$ cat config.mk
export PLATFORM = ihp-sg13g2
export DESIGN_NAME = alu_issue_stage
export DESIGN_NICKNAME = d
export VERILOG_FILES = /design/src/rtl/alu_pkg.sv /design/src/rtl/alu_skid_buf.sv /design/src/rtl/alu_issue_stage.sv
export SDC_FILE = /design/constraint.sdc
export NUM_CORES = 1
export LEC_CHECK = 0
export BUFFER_PORTS_ARGS = -buffer_cell sg13g2_buf_2
export CORE_ASPECT_RATIO = 0.9
export CORE_MARGIN = 22
export CORE_UTILIZATION = 45
export CTS_CLUSTER_DIAMETER = 40
export DETAILED_ROUTE_END_ITERATION = 16
export GPL_ROUTABILITY_DRIVEN = 0
export GPL_TIMING_DRIVEN = 0
export PLACE_DENSITY = 0.7
export RECOVER_POWER = 50
export SLEW_MARGIN = 40
export SYNTH_ARGS = -nofsm -noshare
export SYNTH_HDL_FRONTEND = slang
export SYNTH_SLANG_ARGS = --single-unit
$ cat constraint.sdc
create_clock -name clk -period 2.3 [get_ports clk]
set_input_delay 0.46 -clock clk [delete_from_list [all_inputs] [get_ports clk]]
set_output_delay 0.46 -clock clk [all_outputs]
set_load 0.02 [all_outputs]
$ cat src/rtl/alu_pkg.sv
// Shared ALU control encodings, funct codes and the ALUOp/funct decoder for the issue stage.
package alu_pkg;

    localparam logic [3:0] CTL_AND = 4'd0;
    localparam logic [3:0] CTL_OR  = 4'd1;
    localparam logic [3:0] CTL_ADD = 4'd2;
    localparam logic [3:0] CTL_SUB = 4'd6;
    localparam logic [3:0] CTL_SLT = 4'd7;
    localparam logic [3:0] CTL_NOR = 4'd12;
    localparam logic [3:0] CTL_BAD = 4'd15;

    localparam logic [5:0] FN_ADD = 6'd32;
    localparam logic [5:0] FN_SUB = 6'd34;
    localparam logic [5:0] FN_AND = 6'd36;
    localparam logic [5:0] FN_OR  = 6'd37;
    localparam logic [5:0] FN_NOR = 6'd39;
    localparam logic [5:0] FN_SLT = 6'd42;

    typedef enum logic [1:0] {
        OP_ADD   = 2'b00,
        OP_SUB   = 2'b01,
        OP_RTYPE = 2'b10,
        OP_RSVD  = 2'b11
    } alu_op_t;

    typedef enum logic [1:0] {
        SKID_EMPTY = 2'd0,
        SKID_ONE   = 2'd1,
        SKID_TWO   = 2'd2
    } skid_state_t;

    typedef struct packed {
        logic       illegal;
        logic [3:0] ctl;
    } decode_t;

    // Unsupported ALUOp/funct combinations map to CTL_BAD and raise illegal.
    function automatic decode_t decode_op(input logic [1:0] op, input logic [5:0] fn);
        decode_t d;
        d.illegal = 1'b0;
        d.ctl     = CTL_BAD;
        case (alu_op_t'(op))
            OP_ADD:   d.ctl = CTL_ADD;
            OP_SUB:   d.ctl = CTL_SUB;
            OP_RTYPE: begin
                case (fn)
                    FN_ADD:  d.ctl = CTL_ADD;
                    FN_SUB:  d.ctl = CTL_SUB;
                    FN_AND:  d.ctl = CTL_AND;
                    FN_OR:   d.ctl = CTL_OR;
                    FN_NOR:  d.ctl = CTL_NOR;
                    FN_SLT:  d.ctl = CTL_SLT;
                    default: d.illegal = 1'b1;
                endcase
            end
            default:  d.illegal = 1'b1;
        endcase
        return d;
    endfunction

endpackage

$ cat src/rtl/alu_skid_buf.sv
// Generic 2-entry valid/ready skid buffer with flush; in_ready and out_valid come straight from flops.
module alu_skid_buf
    import alu_pkg::*;
#(
    parameter int unsigned W = 8
) (
    input  logic         clk,
    input  logic         rst_n,
    input  logic         in_valid,
    output logic         in_ready,
    input  logic [W-1:0] in_data,
    input  logic         flush,
    output logic         out_valid,
    input  logic         out_ready,
    output logic [W-1:0] out_data
);

    skid_state_t  state;
    logic [W-1:0] skid_data;
    logic         accept_c;
    logic         emit_c;

    assign accept_c = in_valid & in_ready;
    assign emit_c   = out_valid & out_ready;

    // Occupancy FSM; main entry sits in out_data and only moves when emitted or refilled.
    always_ff @(posedge clk or negedge rst_n) begin
        if (!rst_n) begin
            state     <= SKID_EMPTY;
            out_valid <= 1'b0;
            in_ready  <= 1'b1;
            out_data  <= '0;
        end else if (flush) begin
            state     <= SKID_EMPTY;
            out_valid <= 1'b0;
            in_ready  <= 1'b1;
        end else begin
            case (state)
                SKID_EMPTY: begin
                    if (accept_c) begin
                        out_data  <= in_data;
                        out_valid <= 1'b1;
                        state     <= SKID_ONE;
                    end
                end
                SKID_ONE: begin
                    if (accept_c && !emit_c) begin
                        in_ready <= 1'b0;
                        state    <= SKID_TWO;
                    end else if (emit_c && !accept_c) begin
                        out_valid <= 1'b0;
                        state     <= SKID_EMPTY;
                    end else if (accept_c && emit_c) begin
                        out_data <= in_data;
                    end
                end
                SKID_TWO: begin
                    if (emit_c) begin
                        out_data <= skid_data;
                        in_ready <= 1'b1;
                        state    <= SKID_ONE;
                    end
                end
                default: begin
                    state     <= SKID_EMPTY;
                    out_valid <= 1'b0;
                    in_ready  <= 1'b1;
                end
            endcase
        end
    end

    // Overflow slot; contents are meaningless unless state is SKID_TWO.
    always_ff @(posedge clk) begin
        if (state == SKID_ONE && accept_c && !emit_c) begin
            skid_data <= in_data;
        end
    end

endmodule

$ cat src/rtl/alu_issue_stage.sv
// ID/EX issue stage: decodes ALUCtl, selects operand B, buffers through a skid buffer, counts illegal ops.
module alu_issue_stage
    import alu_pkg::*;
#(
    parameter int unsigned DW    = 32,
    parameter int unsigned CNT_W = 16
) (
    input  logic             clk,
    input  logic             rst_n,
    input  logic             in_valid,
    output logic             in_ready,
    input  logic [1:0]       alu_op,
    input  logic [5:0]       funct,
    input  logic             alu_src,
    input  logic [DW-1:0]    rs_val,
    input  logic [DW-1:0]    rt_val,
    input  logic [15:0]      imm16,
    input  logic             flush,
    output logic             out_valid,
    input  logic             out_ready,
    output logic [3:0]       alu_ctl,
    output logic [DW-1:0]    alu_a,
    output logic [DW-1:0]    alu_b,
    output logic             illegal,
    output logic [CNT_W-1:0] illegal_cnt
);

    localparam int unsigned PW = 1 + 4 + 2 * DW;

    decode_t       dec_c;
    logic [DW-1:0] b_c;
    logic [PW-1:0] in_data_c;
    logic [PW-1:0] out_data;

    assign dec_c     = decode_op(alu_op, funct);
    assign b_c       = alu_src ? {{(DW - 16){imm16[15]}}, imm16} : rt_val;
    assign in_data_c = {dec_c.illegal, dec_c.ctl, rs_val, b_c};

    alu_skid_buf #(
        .W(PW)
    ) u_skid (
        .clk      (clk),
        .rst_n    (rst_n),
        .in_valid (in_valid),
        .in_ready (in_ready),
        .in_data  (in_data_c),
        .flush    (flush),
        .out_valid(out_valid),
        .out_ready(out_ready),
        .out_data (out_data)
    );

    assign {illegal, alu_ctl, alu_a, alu_b} = out_data;

    // Count illegal entries that are really accepted (a flush drops the incoming one).
    always_ff @(posedge clk or negedge rst_n) begin
        if (!rst_n) begin
            illegal_cnt <= '0;
        end else if (in_valid && in_ready && !flush && dec_c.illegal && (illegal_cnt != '1)) begin
            illegal_cnt <= illegal_cnt + CNT_W'(1);
        end
    end

endmodule

$ cat ihp-sg13g2_excerpts/config.mk
# Some lines of ihp-sg13g2/config.mk
# The design's config.mk overrides what is set with ?=.
export DONT_USE_CELLS += \
sg13g2_lgcp_1 \
sg13g2_sighold \
sg13g2_slgcp_1 \
sg13g2_dfrbp_2
export IO_PLACER_V ?= Metal2
export IO_PLACER_H ?= Metal3
export CORE_MARGIN ?= 17.5
export PLACE_DENSITY ?= 0.65
export MIN_ROUTING_LAYER    ?= Metal2
export MAX_ROUTING_LAYER    ?= Metal5
$ cat ihp-sg13g2_excerpts/tech.lef
# Some lines of ihp-sg13g2/lef/sg13g2_tech.lef
LAYER Metal2
  TYPE ROUTING ;
  DIRECTION VERTICAL ;
  PITCH 0.48 ;
  WIDTH 0.20 ;
END Metal2
LAYER Metal3
  TYPE ROUTING ;
  DIRECTION HORIZONTAL ;
  PITCH 0.42 ;
  WIDTH 0.20 ;
END Metal3
LAYER Metal4
  TYPE ROUTING ;
  DIRECTION VERTICAL ;
  PITCH 0.48 ;
  WIDTH 0.20 ;
END Metal4
LAYER Metal5
  TYPE ROUTING ;
  DIRECTION HORIZONTAL ;
  PITCH 0.42 ;
  WIDTH 0.20 ;
END Metal5
# Some lines of ihp-sg13g2/lef/sg13g2_stdcell.lef
SITE CoreSite
  CLASS CORE ;
  SIZE 0.48 BY 3.78 ;
END CoreSite
$ cat ihp-sg13g2_excerpts/setRC.tcl
# Some lines of ihp-sg13g2/setRC.tcl
# kohm/um and pF/um, for estimates until the routed wires are extracted.
set_layer_rc -layer Metal2 -resistance 2.53519E-03 -capacitance 1.69121E-04
set_layer_rc -layer Metal3 -resistance 1.54329E-03 -capacitance 1.82832E-04
set_layer_rc -layer Metal4 -resistance 6.31424E-04 -capacitance 1.66454E-04
set_layer_rc -layer Metal5 -resistance 6.84051E-04 -capacitance 8.57431E-05
set_wire_rc -signal -resistance 2.07259E-03 -capacitance 1.73072E-04
set_wire_rc -clock -resistance 2.48603E-03 -capacitance 1.44812E-04
$ cat ihp-sg13g2_excerpts/cells.lib
/* An excerpt, not the whole library; the values are those that the flow read. Cells: for some kinds
   of gate, the type with the most total area after synthesis. Some cells of the worst setup path
   after synthesis are included. Some of that path's arcs have their delay table, in full. Of an
   arc's conditions, only those that set its delay on the path are kept. The other tables are
   samples, cut to their first index points. Other cells, attributes and tables are omitted. */
/* ihp-sg13g2/lib/sg13g2_stdcell_typ_1p20V_25C.lib */
library (sg13g2_stdcell_typ_1p20V_25C) {
  delay_model : table_lookup;
  capacitive_load_unit (1,pf);
  leakage_power_unit : "1pW";
  time_unit : "1ns";
  voltage_unit : "1V";
  input_threshold_pct_fall : 50;
  input_threshold_pct_rise : 50;
  nom_temperature : 25;
  nom_voltage : 1.2;
  output_threshold_pct_fall : 50;
  output_threshold_pct_rise : 50;
  slew_lower_threshold_pct_fall : 20;
  slew_lower_threshold_pct_rise : 20;
  slew_upper_threshold_pct_fall : 80;
  slew_upper_threshold_pct_rise : 80;
  operating_conditions (sg13g2_stdcell_typ_1p20V_25C) {
    process : 1;
    temperature : 25;
    voltage : 1.2;
  }
  power_lut_template (POWER_7x7ds1) {
    variable_1 : input_transition_time;
    variable_2 : total_output_net_capacitance;
  }
  lu_table_template (TIMING_DELAY_7x7ds1) {
    variable_1 : input_net_transition;
    variable_2 : total_output_net_capacitance;
  }
  power_lut_template (passive_POWER_7x1ds1) {
    variable_1 : input_transition_time;
  }
  cell (sg13g2_a21oi_1) {
    area : 9.072;
    cell_leakage_power : 114.477;
    pin (Y) {
      direction : "output";
      function : "!((A1*A2)+B1)";
      timing () {
        related_pin : "A2";
        timing_sense : negative_unate;
        timing_type : combinational;
        cell_fall (TIMING_DELAY_7x7ds1) {
          index_1 ("0.0186, 0.0966, 0.174, 0.3294, 0.6408, 1.263, 2.5074");
          index_2 ("0.001, 0.0234, 0.039, 0.0648, 0.108, 0.18, 0.3");
          values ( \
            "0.0437264, 0.138243, 0.202253, 0.307777, 0.484323, 0.777835, 1.26719", \
            "0.0725252, 0.175583, 0.240124, 0.345771, 0.522307, 0.816419, 1.30523", \
            "0.0914559, 0.207923, 0.275062, 0.381905, 0.558629, 0.85247, 1.34211", \
            "0.117786, 0.261257, 0.336195, 0.449849, 0.629933, 0.924408, 1.41415", \
            "0.153592, 0.344823, 0.436272, 0.566693, 0.762833, 1.06775, 1.55973", \
            "0.200996, 0.46861, 0.587389, 0.752247, 0.983912, 1.32493, 1.84301", \
            "0.265774, 0.637842, 0.805929, 1.027, 1.32473, 1.73945, 2.33171" \
          );
        }
      }
    }
    pin (A1) {
      direction : "input";
      capacitance : 0.00301392;
      rise_capacitance : 0.00298592;
      fall_capacitance : 0.00304192;
    }
    pin (A2) {
      direction : "input";
      capacitance : 0.00304949;
      rise_capacitance : 0.00309582;
      fall_capacitance : 0.00300316;
    }
    pin (B1) {
      direction : "input";
      capacitance : 0.00287829;
      rise_capacitance : 0.0029488;
      fall_capacitance : 0.00280779;
    }
  }
  cell (sg13g2_buf_8) {
    area : 23.5872;
    pin (X) {
      direction : "output";
      function : "A";
      timing () {
        related_pin : "A";
        timing_sense : positive_unate;
        timing_type : combinational;
        cell_rise (TIMING_DELAY_7x7ds1) {
          index_1 ("0.0186, 0.0966, 0.174, 0.3294, 0.6408, 1.263, 2.5074");
          index_2 ("0.001, 0.1872, 0.312, 0.5184, 0.864, 1.44, 2.4");
          values ( \
            "0.0558704, 0.128711, 0.172578, 0.244419, 0.365035, 0.565099, 0.898737", \
            "0.0936785, 0.167695, 0.211413, 0.283443, 0.403843, 0.604508, 0.938082", \
            "0.118276, 0.194256, 0.23788, 0.309986, 0.430223, 0.630608, 0.964049", \
            "0.153844, 0.234287, 0.277558, 0.348997, 0.468887, 0.668695, 1.00243", \
            "0.202884, 0.292883, 0.335451, 0.406911, 0.526009, 0.725633, 1.05896", \
            "0.269509, 0.377137, 0.419155, 0.489546, 0.608051, 0.806617, 1.13888", \
            "0.359444, 0.487487, 0.536873, 0.606497, 0.725066, 0.923544, 1.25452" \
          );
        }
      }
    }
    pin (A) {
      direction : "input";
      capacitance : 0.00856578;
      rise_capacitance : 0.00870885;
      fall_capacitance : 0.00842272;
    }
  }
  cell (sg13g2_dfrbpq_1) {
    area : 48.9888;
    cell_leakage_power : 510.516;
    pin (Q) {
      direction : "output";
      function : "IQ";
    }
    pin (CLK) {
      direction : "input";
      capacitance : 0.00276968;
      rise_capacitance : 0.00296935;
      fall_capacitance : 0.00253673;
      internal_power () {
        rise_power (passive_POWER_7x1ds1) {
          index_1 ("0.0186, 0.0966, 0.174");
          values ( \
            "0.0110468, 0.0106605, 0.0106869" \
          );
        }
      }
    }
    pin (D) {
      direction : "input";
      capacitance : 0.00141962;
      rise_capacitance : 0.00140953;
      fall_capacitance : 0.00142972;
    }
    pin (RESET_B) {
      direction : "input";
      capacitance : 0.00508666;
      rise_capacitance : 0.00509659;
      fall_capacitance : 0.00507838;
    }
    ff (IQ,IQN) {
      clear : "RESET_B'";
      clocked_on : "CLK";
      next_state : "D";
    }
  }
  cell (sg13g2_mux2_1) {
    area : 18.144;
    cell_leakage_power : 246.339;
    pin (X) {
      direction : "output";
      function : "(!S*A0)+(S*A1)";
      timing () {
        related_pin : "S";
        timing_sense : negative_unate;
        timing_type : combinational;
        when : "(A0 * !A1)";
        cell_fall (TIMING_DELAY_7x7ds1) {
          index_1 ("0.0186, 0.0966, 0.174, 0.3294, 0.6408, 1.263, 2.5074");
          index_2 ("0.001, 0.0234, 0.039, 0.0648, 0.108, 0.18, 0.3");
          values ( \
            "0.138607, 0.204684, 0.240811, 0.299048, 0.395457, 0.555442, 0.821987", \
            "0.171992, 0.237997, 0.274246, 0.332492, 0.428918, 0.58914, 0.855724", \
            "0.193266, 0.259153, 0.295551, 0.353757, 0.450214, 0.610351, 0.876965", \
            "0.223782, 0.289763, 0.326061, 0.384371, 0.480781, 0.640974, 0.90745", \
            "0.268417, 0.334422, 0.370815, 0.429111, 0.525507, 0.685743, 0.952196", \
            "0.330238, 0.396961, 0.433315, 0.491585, 0.588106, 0.748273, 1.01484", \
            "0.412935, 0.481315, 0.517845, 0.576458, 0.672935, 0.833431, 1.0999" \
          );
        }
      }
      internal_power () {
        related_pin : "S";
        rise_power (POWER_7x7ds1) {
          index_1 ("0.0186, 0.0966, 0.174");
          index_2 ("0.001, 0.0234, 0.039");
          values ( \
            "0.00907677, 0.00945737, 0.00948487", \
            "0.00898543, 0.00934673, 0.00940513", \
            "0.00895423, 0.00924473, 0.00930633" \
          );
        }
      }
    }
    pin (A0) {
      direction : "input";
      capacitance : 0.00278055;
      rise_capacitance : 0.00282301;
      fall_capacitance : 0.00273808;
    }
    pin (A1) {
      direction : "input";
      capacitance : 0.00288461;
      rise_capacitance : 0.0029269;
      fall_capacitance : 0.00284232;
    }
    pin (S) {
      direction : "input";
      capacitance : 0.00505031;
      rise_capacitance : 0.00509659;
      fall_capacitance : 0.00500403;
    }
  }
  cell (sg13g2_o21ai_1) {
    area : 9.072;
    cell_leakage_power : 126.64;
    pin (Y) {
      direction : "output";
      function : "!((A1+A2)*B1)";
    }
    pin (A1) {
      direction : "input";
      capacitance : 0.00337155;
      rise_capacitance : 0.00346418;
      fall_capacitance : 0.00327892;
    }
    pin (A2) {
      direction : "input";
      capacitance : 0.0033406;
      rise_capacitance : 0.00352754;
      fall_capacitance : 0.00315366;
    }
    pin (B1) {
      direction : "input";
      capacitance : 0.00320963;
      rise_capacitance : 0.00329962;
      fall_capacitance : 0.00311964;
    }
  }
}
* The excerpt's cells in the synthesized netlist
** Cells by type
- dfrbpq_1 :: number 158, area of all instances 7740.2 um^2
- mux2_1 :: number 139, area of all instances 2522.0 um^2
- a21oi_1 :: number 72, area of all instances 653.2 um^2
- o21ai_1 :: number 45, area of all instances 408.2 um^2
- buf_8 :: number 3, area of all instances 70.8 um^2
- types not in the excerpt (24) :: number 213, area of all instances 1912.3 um^2
- total :: number 630, area of all instances 13306.8 um^2

* Slew, load and delay along the worst setup path after synthesis
OpenSTA, ideal clock, no wires.
** Start of the path
- Path type :: input to register
- Input arrival :: 0.4600 ns
** Arcs
- nand2b_2 :: timing arc B->Y, edge in and out rise->fall, slew at the input 0.0000 ns, output load 0.0177 pF, cell delay 0.0578 ns, output arrival 0.5178 ns
- o21ai_1 :: timing arc A2->Y, edge in and out fall->rise, slew at the input 0.0670 ns, output load 0.0062 pF, cell delay 0.1146 ns, output arrival 0.6323 ns
- a21oi_1 :: timing arc A2->Y, edge in and out rise->fall, slew at the input 0.1033 ns, output load 0.0028 pF, cell delay 0.0828 ns, output arrival 0.7151 ns
- nor2_1 :: timing arc B->Y, edge in and out fall->rise, slew at the input 0.0465 ns, output load 0.0027 pF, cell delay 0.0538 ns, output arrival 0.7689 ns
- buf_2 :: timing arc A->X, edge in and out rise->rise, slew at the input 0.0463 ns, output load 0.0280 pF, cell delay 0.1110 ns, output arrival 0.8798 ns
- buf_8 :: timing arc A->X, edge in and out rise->rise, slew at the input 0.0681 ns, output load 0.0546 pF, cell delay 0.1010 ns, output arrival 0.9809 ns
- buf_8 :: timing arc A->X, edge in and out rise->rise, slew at the input 0.0422 ns, output load 0.0510 pF, cell delay 0.0869 ns, output arrival 1.0678 ns
- mux2_1 :: timing arc S->X, edge in and out rise->fall, slew at the input 0.0394 ns, output load 0.0014 pF, cell delay 0.1488 ns, output arrival 1.2166 ns
** At the end point
- Data arrival time :: 1.2166 ns
- Data required time :: 2.1779 ns
- Setup slack :: 0.9614 ns

==> summary.txt <==
Run status
  – Violated checks: max-fanout violations
  – Status: finished, violations left

Worst hold path
  – Hold Crit Depth: 2
  – Hold Path Class: input pin to register

Timing
  – Worst slew margin: 0.829
  – Final Skew: 0.00532 ns
  – F_max: between 500 and 600 MHz
  – Fin worst setup slack: 0.314 ns
  – Max-fanout violation count: 1
  – Final worst path period need: 1.99 ns
  – Final Hold Vio Count: 0
  – Max-slew violations: 0
  – Slew at the pin closest to its max-slew limit: 0.429 ns
  – Tcrit/Tclk final: 0.863
  – RSZ-0062 raised after global routing: no
  – Setup tns final: 0 ns
  – Final setup fails: 0

Clocking
  – Clock slew at reported path FFs: about 0.03 ns
  – Total CTS buffers: 49
  – Clock tree from TritonCTS: built
  – Worst skew pair latency: 0.37 ns
  – Post-CTS setup buffer count: 0
  – H-tree lvl count: 5
  – Post-CTS sizing: 0
  – Clock buffer depth: 3
  – Sink Count: 158
  – Hold buffers post-CTS: 0
  – Clock Root Buffer: buf_8

Route
  – Vias/cell: 5.61
  – First-pass DRT Iterations: 4
  – Post-Route WL: roughly 29000 µm
  – Post-route ant nets: 0
  – Wire length per cell: between 20 and 30 µm
  – Number of DRC markers in iteration 0: ~230
  – DR vias: approximately 5500
  – Residual DRC: 0

Setup path
  – CP Class: register to register
  – CP Capture Type: register
  – Max stage delay on crit path: 0.26 ns
  – Crit path launch type: register
  – Crit-path slowest cell: buf_1
  – R2R depth: 10
  – Worst EP arrival: between 2 and 2.5 ns
  – CP Max Fanout: 8
  – WP data required: around 2.6 ns
  – Crit-path cells: nand2b_1 -> o21ai_1 -> a21oi_1 -> nor2_1 -> buf_2 -> buf_8 -> buf_1 -> buf_8 -> buf_1 -> mux2_1

Power and ir drop
  – Peak supply drop: 7.34 mV
  – Power Total: 9880 µW
  – LEAKAGE: 0.849 µW
  – PwrDens: just under 600 nW/µm²

Synth
  – Top cell type's share of synthesized area: 0.582
  – Post-Syn Area: roughly 13000 µm²
  – Top area cells in the synthesized netlist: dfrbpq_1 (58%), mux2_1 (19%), a21oi_1 (4.9%), o21ai_1 (3.1%), nand2_1 (2.9%)
  – Synthesized instance count: between 600 and 700
  – Flops & latches, synth: ~160
  – Post-synth top area cell: dfrbpq_1
  – Synth warn: 1
  – Seq/Total Area, Yosys: 0.582
  – Mean Syn Cell Area: ~21 µm²
  – Unique masters post-synth: 29

Finish
  – Design area: 17100 µm²
  – ANT cells: 0
  – Net count, final: 1072
  – Share of cells above drive strength 1: 0.185
  – Post-route core utilization: 0.597
  – Synth-to-Final Area Change: 28.9%

Global routing
  – Tot GR Track Use: 0.0832
  – Congestion Overflow GR: 0
  – Largest net degree at the start of global routing: 17
  – Vias in the first global route: ~6000
  – Antenna violations before repair: 0
  – First-pass GRT wire length: 43200 µm

Die
  – Die Span Y: around 210 µm
  – Die Area: around 47000 µm²
  – Initial Util: 0.463
  – Top Ports: about 180
  – # Taps: 0
  – Die width: between 200 and 250 µm
  – Core outline area: about 29000 µm²
  – # rows: 42

Placed design
  – DP HPWL: 22800 µm
  – Setup WS pre-CTS: ~0.057 ns
  – IO Port Bufs: 179
  – Placed Area: around 16000 µm²

Flow run
  – Max-cap viol count: 0
-- metrics by stage --
step / std cells / hold slack (ns)
after floorplan: 698 / 0.263
after global placement: 877 / 0.272
after detailed placement: 927 / 0.277
after CTS: 978 / 0.248
after global routing: 978 / 0.245
final: 978 / 0.262
-- cells in the mapped netlist, drive strengths merged --
master  number
a22oi        1
a221oi       3
xnor2        8
nand4        5
nand2b       4
nand3b       1
buf         44
dfrbpq     158
and4         4
and2        21
o21ai       45
nand3        8
a21o         2
nand2       54
nor2b        5
nor3         3
and3         2
inv          6
a21oi       72
mux2       139
xor2         4
nor2        39
nor4         1
tiehi        1
-- critical path: cells and delay by family (launching register included) --
kind / cells / cell delay, ns
muxes: 1 / 0.22
AOI/OAI and AO/OA: 2 / 0.27
and+or+nand+nor: 2 / 0.24
DFF: 1 / 0.20
buffers and inverters: 5 / 0.94
-- where the power goes --
| group | internal (µW) | switching, µW | total [µW] |
|---|---|---|---|
| Sequential | 5040 | 314 | 5350 |
| Clock | 2060 | 907 | 2970 |
| Combinational | 736 | 824 | 1560 |
| Total | 7840 | 2040 | 9880 |
-- layer usage --
metal	vias to the layer above	global-route usage	routed length, µm
Metal1	2946	-	-
Metal4	0	0	310
Metal3	48	0.138	13300
Metal2	2496	0.202	15300
Metal5	-	0	0
-- path summary, 6_finish.rpt --
kind	from	endpoint	slack, ns
hold / removal	flush	u_skid.in_ready	0.26
min in group asynchronous	rst_n	u_skid.state[1]	0.45
max in group asynchronous	rst_n	u_skid.out_data[56]	0.97
hold reg to reg	illegal_cnt[10]	illegal_cnt[10]	0.28
setup reg to reg	u_skid.in_ready	u_skid.out_data[67]	0.31
setup / recovery	u_skid.in_ready	u_skid.out_data[67]	0.31
-- layout by cell type (no fill, tap or decap), drive strengths merged --
| master | count |
|---|---|
| buf | 322 |
| dfrbpq | 158 |
| mux2 | 139 |
| a21oi | 72 |
| tiehi | 69 |
| nand2 | 54 |
| o21ai | 45 |
| nor2 | 39 |
| and2 | 21 |
| inv | 8 |
| nand3 | 8 |
| xnor2 | 8 |
| nor2b | 5 |
| nand4 | 5 |
| nand2b | 4 |
| xor2 | 4 |
| and4 | 4 |
| nor3 | 3 |
| a221oi | 3 |
| a21o | 2 |
| and3 | 2 |
| nor4 | 1 |
| nand3b | 1 |
| a22oi | 1 |
-- kinds of logic (layout without fill, tap and decap cells) --
group                     Yosys count  in the layout  share of synthesized area
DFF                               158            158                      0.582
and+or+nand+nor                   147            147                     0.0923
muxes                             139            139                      0.190
AOI/OAI and AO/OA                 123            123                     0.0858
buffers and inverters              50            330                     0.0371
xor gates and xnor gates           12             12                     0.0131
other                               1             69                   0.000545
-- state kept, by name (all words and copies together), names as in the netlist --
signal and flops:
illegal_cnt 16, u_skid.skid_data 69, u_skid.out_valid 1, u_skid.state 2, u_skid.in_ready 1, u_skid.out_data 69
-- area by class of cell --
class	instances	area, µm²
plain buffers	44	461
tie cells	69	501
clock buffers	49	1500
fillers	1479	11600
clock inverters	2	10.9
multi-input cells	421	5050
flip-flops and latches	158	7740
inverters	6	32.7
repair buffers	229	1850
Power figures use the tool's default switching activity.
